[src/rtl/float_to_fixed_pkg.sv]
// float_to_fixed_pkg: FP32 field constants, input classes and status flag layout
package float_to_fixed_pkg;
    localparam int         EXP_BIAS = 127;
    localparam int         MANT_W   = 23;
    localparam logic [7:0] EXP_MAX  = 8'hFF;

    typedef enum logic [2:0] {FP_ZERO, FP_DENORM, FP_NORM, FP_INF, FP_NAN} fp_class_e;

    typedef struct packed {
        logic nan;
        logic sat;
        logic underflow;
        logic inexact;
    } flags_t;
endpackage

[src/rtl/float_to_fixed_pipe_unpack.sv]
// fp32_unpack: splits an FP32 word into sign, unbiased exponent, mantissa with hidden bit and class
module fp32_unpack
    import float_to_fixed_pkg::*;
(
    input  logic [31:0]       i_float,
    output logic              o_sign,
    output logic signed [9:0] o_exp,
    output logic [23:0]       o_mant,
    output fp_class_e         o_class
);
    logic [7:0]  w_exp;
    logic [22:0] w_frac;

    assign w_exp  = i_float[30:23];
    assign w_frac = i_float[22:0];
    assign o_sign = i_float[31];
    assign o_exp  = $signed({2'b00, w_exp}) - 10'(EXP_BIAS);
    assign o_mant = {|w_exp, w_frac};

    always_comb
        o_class = (w_exp == EXP_MAX) ? ((|w_frac) ? FP_NAN : FP_INF) :
                  (w_exp == 8'd0)    ? ((|w_frac) ? FP_DENORM : FP_ZERO) : FP_NORM;
endmodule

[src/rtl/float_to_fixed_pipe.sv]
// float_to_fixed_pipe: two-stage FP32 to Q(INT_W.FRAC_W) converter with rounding, saturation and flags
module float_to_fixed_pipe
    import float_to_fixed_pkg::*;
#(
    parameter int INT_W     = 12,
    parameter int FRAC_W    = 0,
    parameter int SIGNED    = 0,
    parameter int ROUND_RNE = 1
)(
    input  logic                     clk_i,
    input  logic                     rst_ni,
    input  logic                     s_valid_i,
    output logic                     s_ready_o,
    input  logic [31:0]              float_i,
    output logic                     m_valid_o,
    input  logic                     m_ready_i,
    output logic [INT_W+FRAC_W-1:0]  fixed_o,
    output flags_t                   flags_o
);
    localparam int         OUT_W = INT_W + FRAC_W;
    localparam logic [32:0] LIM_P = (SIGNED != 0) ? (33'd1 << (OUT_W - 1)) - 33'd1 : (33'd1 << OUT_W) - 33'd1;
    localparam logic [32:0] LIM_N = (SIGNED != 0) ? (33'd1 << (OUT_W - 1)) : 33'd0;
    localparam logic [32:0] NEG_N = ~LIM_N + 33'd1;
    localparam logic [OUT_W-1:0] MAX_V = LIM_P[OUT_W-1:0];
    localparam logic [OUT_W-1:0] MIN_V = NEG_N[OUT_W-1:0];

    logic              w_adv;
    logic              w_sign;
    logic signed [9:0] w_exp;
    logic [23:0]       w_mant;
    fp_class_e         w_cls;
    logic signed [10:0] w_t;
    logic [63:0]       w_shifted;
    logic              w_big;

    logic              r_s1_valid;
    logic              r_s1_sign;
    fp_class_e         r_s1_cls;
    logic              r_s1_big;
    logic [31:0]       r_s1_mag;
    logic              r_s1_guard;
    logic              r_s1_sticky;

    logic              w_rnd;
    logic              w_ovf;
    logic [32:0]       w_rmag;
    logic [32:0]       w_nmag;
    logic [OUT_W-1:0]  w_fix;
    flags_t            w_flg;

    assign w_adv     = !m_valid_o || m_ready_i;
    assign s_ready_o = w_adv;

    fp32_unpack u_unpack (
        .i_float (float_i),
        .o_sign  (w_sign),
        .o_exp   (w_exp),
        .o_mant  (w_mant),
        .o_class (w_cls)
    );

    // Mantissa sits at bit 0 of a 64b word whose low 32 bits are fraction; w_t places it.
    assign w_t       = 11'(w_exp) + 11'(FRAC_W + 32 - MANT_W);
    assign w_big     = w_exp >= 10'(INT_W);
    assign w_shifted = (w_t < 11'sd0) ? 64'd0 : ({40'd0, w_mant} << w_t[5:0]);

    assign w_rnd  = (ROUND_RNE != 0) && r_s1_guard && (r_s1_sticky || r_s1_mag[0]);
    assign w_rmag = {1'b0, r_s1_mag} + 33'(w_rnd);
    assign w_nmag = 33'd0 - w_rmag;
    assign w_ovf  = r_s1_big || (w_rmag > (r_s1_sign ? LIM_N : LIM_P));

    always_comb begin
        w_fix = '0;
        w_flg = '0;
        if (r_s1_cls == FP_NAN)
            w_flg.nan = 1'b1;
        else if (r_s1_cls == FP_INF || (r_s1_sign && SIGNED == 0 && r_s1_cls != FP_ZERO) ||
                 (r_s1_cls == FP_NORM && w_ovf)) begin
            w_fix     = r_s1_sign ? MIN_V : MAX_V;
            w_flg.sat = 1'b1;
        end else if (r_s1_cls == FP_DENORM || (r_s1_cls == FP_NORM && w_rmag == 33'd0))
            w_flg.underflow = 1'b1;
        else if (r_s1_cls == FP_NORM) begin
            w_fix         = r_s1_sign ? w_nmag[OUT_W-1:0] : w_rmag[OUT_W-1:0];
            w_flg.inexact = r_s1_guard || r_s1_sticky;
        end
    end

    always_ff @(posedge clk_i) begin
        if (!rst_ni) begin
            r_s1_valid <= 1'b0;
            m_valid_o  <= 1'b0;
            fixed_o    <= '0;
            flags_o    <= '0;
        end else if (w_adv) begin
            r_s1_valid <= s_valid_i;
            m_valid_o  <= r_s1_valid;
            if (s_valid_i) begin
                r_s1_sign   <= w_sign;
                r_s1_cls    <= w_cls;
                r_s1_big    <= w_big;
                r_s1_mag    <= w_shifted[63:32];
                r_s1_guard  <= (w_t < 11'sd0) ? 1'b0 : w_shifted[31];
                r_s1_sticky <= (w_t < 11'sd0) ? |w_mant : |w_shifted[30:0];
            end
            if (r_s1_valid) begin
                fixed_o <= w_fix;
                flags_o <= w_flg;
            end
        end
    end
endmodule

[config.mk]
export PLATFORM = asap7
export DESIGN_NAME = float_to_fixed_pipe
export DESIGN_NICKNAME = d
export VERILOG_FILES = /design/src/rtl/float_to_fixed_pkg.sv /design/src/rtl/float_to_fixed_pipe_unpack.sv /design/src/rtl/float_to_fixed_pipe.sv
export SDC_FILE = /design/constraint.sdc
export NUM_CORES = 1
export LEC_CHECK = 0
export ABC_AREA = 1
export ABC_CLOCK_PERIOD_IN_PS = 590
export BUFFER_PORTS_ARGS = -buffer_cell BUFx2_ASAP7_75t_R
export CAP_MARGIN = 20
export CORE_MARGIN = 1
export CORE_UTILIZATION = 67
export CORNER = BC
export CTS_CLUSTER_SIZE = 14
export DETAILED_ROUTE_END_ITERATION = 12
export PLACE_DENSITY = 0.86
export SLEW_MARGIN = 20
export SYNTH_ARGS = -nofsm -noshare
export SYNTH_HDL_FRONTEND = slang
export SYNTH_SLANG_ARGS = --single-unit
[constraint.sdc]
# times in ps, capacitances in fF
create_clock -name clk_i -period 590 [get_ports clk_i]
set_input_delay 118 -clock clk_i [delete_from_list [all_inputs] [get_ports clk_i]]
set_output_delay 118 -clock clk_i [all_outputs]
set_load 2 [all_outputs]
# Word-level counts from Yosys, hierarchy flattened
# Cells that the tools add are included.
# Widths: inputs -> output; s select.
dict set report totals {
  reg_bits 57
  input_bits 36
  output_inout_bits 18
}
dict set report classes {
  add_sub_neg 4
  magnitude_cmp 3
  eq_ne 5
  shifts 1
  mux 20
  reduce_logical 21
}
# cell n
set ops {}
lappend ops {{$mux 12} 7}
lappend ops {{$shl 24x6->64} 1}
lappend ops {{$reduce_or 31->1} 2}
lappend ops {{$add 32x1->33} 1}
lappend ops {{$gt 33x12->1} 1}
lappend ops {{$logic_not 33->1} 1}
lappend ops {{$mux 31} 1}
lappend ops {{$reduce_or 23->1} 1}
lappend ops {{$mux 3} 4}
lappend ops {{$sub 1x12->12 const A} 1}
lappend ops {{$lt 11x1->1 const B} 1}
lappend ops {{$add 9x5->10 const B} 1}
lappend ops {{$ge 9x5->1 const B} 1}
lappend ops {{$sub 8x7->9 const B} 1}
lappend ops {{$eq 8x8->1 const B} 1}
lappend ops {{$logic_not 8->1} 1}
lappend ops {{$reduce_or 8->1} 1}
lappend ops {{$logic_or 1x1->1} 7}
lappend ops {{$mux 1} 7}
lappend ops {{$eq 3x2->1 const B} 2}
lappend ops {{$logic_and 1x1->1} 4}
lappend ops {{$eq 3x1->1 const B} 1}
lappend ops {{$eq 3x3->1 const B} 1}
lappend ops {{$reduce_and 3->1} 1}
lappend ops {{4 further kinds} 4}

# Longest topological paths before layout
dict set report depth {
  ltp_word 9
  mapped_depth 19
  mapped_depth_nobuf 17
}

# Cells and area by module
# Synthesis repeated with hierarchy kept, for this count alone.
dict set report unflattened {
  hier_cells 1095
  area_unflattened_um2 113.068
}
# module n_inst cells_each area_each_um2 seq_area_each_um2
set by_module_without_submodules {}
lappend by_module_without_submodules {float_to_fixed_pipe 1 1010 105.705 16.621}
lappend by_module_without_submodules {fp32_unpack 1 85 7.363 0.000}

# Worst setup path before layout
# Ideal clock, no wire load.
dict set report synth_path {
  path_type {input to register}
  from {in float_i[24]}
  to {reg r_s1_sticky}
  setup_ps 15.4
  t_arrival_ps 373.1
  setup_slack_ps 201.5
  cell_stages 17
  path_buffers 2
  cell_sequence {BUFx2 -> INVx1 -> NOR2x1 -> NOR2x1 -> INVx1 -> BUFx2 -> NAND2x1 -> NAND2x1 -> AND2x2 -> OAI21x1 -> NAND2x1 -> NOR2x1 -> NAND2x1 -> NOR2x1 -> NAND2x1 -> OAI21x1 -> AOI21x1}
}
dict set report synth_between {
  elab_chain_len 6
  word_cells_on_any_way 9
}
# item line
set synth_rtl {}
lappend synth_rtl {{start, declared} float_to_fixed_pipe.sv:14} ;# input logic [31:0] float_i,
lappend synth_rtl {{$sub 8x7->9} float_to_fixed_pipe_unpack.sv:17} ;# assign o_exp = $signed({2'b00, w_exp}) - 10'(EXP_BIAS);
lappend synth_rtl {{$add 9x5->10} float_to_fixed_pipe.sv:63} ;# assign w_t = 11'(w_exp) + 11'(FRAC_W + 32 - MANT_W);
lappend synth_rtl {{$lt 11x1->1 or $shl 24x6->64 (tied branches)} {float_to_fixed_pipe.sv:65, float_to_fixed_pipe.sv:104}}
lappend synth_rtl {{$mux 31} float_to_fixed_pipe.sv:65} ;# assign w_shifted = (w_t < 11'sd0) ? 64'd0 : ({40'd0, w_mant} << w_t[5:0]);
lappend synth_rtl {{$reduce_or 31->1} float_to_fixed_pipe.sv:104} ;# r_s1_sticky <= (w_t < 11'sd0) ? |w_mant : |w_shifted[30:0];
lappend synth_rtl {{$mux 1 (*)} float_to_fixed_pipe.sv:104}
lappend synth_rtl {{end signal, assigned} float_to_fixed_pipe.sv:104}
lappend synth_rtl {{end, declared} float_to_fixed_pipe.sv:42} ;# logic r_s1_sticky;
# Every way passes the cells marked *; elsewhere a longest branch is shown, timed or not.
# A chain may end at the register's enable or synchronous reset.

# Worst setup path in the final report
# Ends and elaborated chain as after synthesis.

==> results.toml <==
[timing]
tns_ps = 0
rsz0062_at_grt = "false"
maxSlewHeadroom_pct = 46.6
setup_viol = 0
clock.fmax_mhz = 2500
post-route-period-util_pct = 67.7
hold_violations = 0
skew_ps = 2.84
tightest_slew_ps = 171
slew_violations = 0
min_period_ps = 400

[global_route]
grt_usage_pct = 12.2
grt_pass1_wl_um = 3370
grt_pass1_vias = 7451
grt_max_degree = 37
overflow = 0

[worst_hold_path]
min_path_cells = 2
hold_class = "flop to flop"

[finish]
design_area_um2 = 111
final_common_cell = "NAND2x1"
area_growth_pct = 5.46
register_area_um2 = 16.6
insertedDiodeCount = 0
drive_gt1_share_pct = 20.6
fin_nets = 1074
fill_cells = 831
final_cell_mix = "NAND2x1 (166), NOR2x1 (151), INVx1 (139)"
multi_input_area_um2 = 79.1

[yosys]
ys_types = 35
synth_async_sr_flop_share_pct = 0
ys_seq_elements = 57
mappedNetlistArea_um2 = 105
syn-num-nets = 1043
synthFlopType = "DFFHQNx1"
seq_area_frac_synth_pct = 15.8
avgSynthCellArea_um2 = 0.105
synth_cells = 1007
yosysWarnings = 1

[floorplan]
die_area_um2 = 211
die_w_um = 14.5
die_y_um = 14.5
start_util_pct = 67.9
io_pins = 54
row_count = 46
core-area_um2 = 155

[clocking]
cts_buffer_depth = 2
cts_hold_buf = 0
clk_latency_ps = 45
cts_setup_buffers = 0
cts_tree = "done"
cts_made_buffers = 9
path_clk_slew_ps = 15
cts-resized-gates = 0
cts_root_buffer = "BUFx4"
numClockSinks = 57
h-tree-depth = 3

[routing]
initialDrtViolationCount = 196
finalWirelength_um = 2080
wl_per_cell_um = 1.84
drc = 0
drtPass1Iterations = 5
antenna_left = 0
routed_via_density = 7.17
routed-via-count = 8134

[critical_path]
required_ps = 626
cpMaxStageDelayCell = "INVx1"
critPathMaxFanout = 36
crit_top_cell = "NAND2x1"
crit_path_start_kind = "input pin"
worst_ep_arrival_time_ps = 436
r2r_cells = 15
cp_cell_sequence = "BUFx2, BUFx3, INVx1, NOR2x1, NOR2x1, INVx1, NAND2x1, AO21x1, NAND2x1, NAND2x1, NAND2x1, NOR2x1, NAND2x1, NOR2x1, NAND2x1, OAI21x1, AOI21x1"
cpPeakStageDelay_ps = 77
endpoint_kind = "flop"
critical_path_class = "input pin to flop"

[power_and_ir_drop]
irDropWorstVdd_uv = 1930
p_per_area_mw_per_mm2 = 5740
p_leak_nw = 67.6

[outcome]
outcome = "finished clean"

[place]
dp_hpwl_um = 1770
post_dp_cell_area_um2 = 109
io_buffer_count = 53
place_congestion = 0.627

[run]
drv_cap = 0
[state kept, by name (all words and copies together) (netlist names)]
name / cells
fixed_o: 12
r_s1_big: 1
r_s1_mag: 32
r_s1_cls: 3
r_s1_valid: 1
r_s1_sign: 1
r_s1_guard: 1
m_valid_o: 1
flags_o: 4
r_s1_sticky: 1
[power breakdown]
part           switching (W)  internal (W)  total, W  leakage (nW)
clock network      0.0000541     0.0000648  0.000119          1.31
logic               0.000202      0.000128  0.000330          57.0
registers          0.0000182      0.000170  0.000188          9.25
[worst max-delay path: cells and delay by family]
kind            cells  cell delay [ps]
compound gates      3               40
simple gates       10              125
buf+inv             4              146
[cell usage after synthesis, types with 14 or more instances]
cell	count	share of area, %
BUFx2	39	2.7
OAI21x1	56	6.2
XOR2x2	23	3.5
INVx1	139	5.8
NOR2x1	151	13
AO22x1	27	3.4
NAND2x1	166	14
AND3x1	26	2.2
DFFHQNx1	57	16
NAND3x1	14	2.1
AOI21x1	70	7.8
NAND2x2	17	2.4
AND2x2	67	5.6
AO21x1	73	6.1
[layer usage]
layer	wire length, um	share of wire, %	track usage (%)
M7	0	0	0
M6	0	0	0
M5	63	3.0	2.88
M4	180	8.6	2.08
M3	1120	54	27.0
M2	719	35	26.3
[path summary, 6_finish.rpt]
kind | startpoint | to | slack, ps
max | float_i[24] | r_s1_sticky | 190
max reg2reg | r_s1_guard | fixed_o[6] | 215
min | fixed_o[5] | fixed_o[5] | 46
min reg2reg | fixed_o[5] | fixed_o[5] | 46
[through the flow]
stage | cells | util (%) | setup WS, ps | power, W | hold slack (ps)
finish | 1135 | 71.7 | 190 | 0.000638 | 45.8
detailed placement | 1119 | 70.5 | 141 | 0.000521 | 45.3
CTS | 1135 | 71.7 | 192 | 0.000636 | 45.9
floorplan | 1007 | - | 202 | 0.000485 | 42.2
global placement | 1119 | 70.5 | 145 | 0.000519 | 45.1
global route | 1135 | 71.7 | 178 | 0.000656 | 46.7
[cells by family after synthesis]
kind of cell | count (synthesis) | synth area share, %
XOR/XNOR | 26 | 3.96
AND/OR/NAND/NOR | 477 | 43.4
buffers and inverters | 184 | 9.06
flip-flops | 57 | 15.8
AO/OA/AOI/OAI | 263 | 27.8
[cell type report]
class,count,area share (%)
flip-flops and latches,57,15.0
inverters,143,5.69
well taps,92,2.42
clock inverters,1,0.0657
repair buffers,61,4.11
multi-input cells,766,71.3
clock buffers,15,1.48
(Power assumes the default switching activity.)
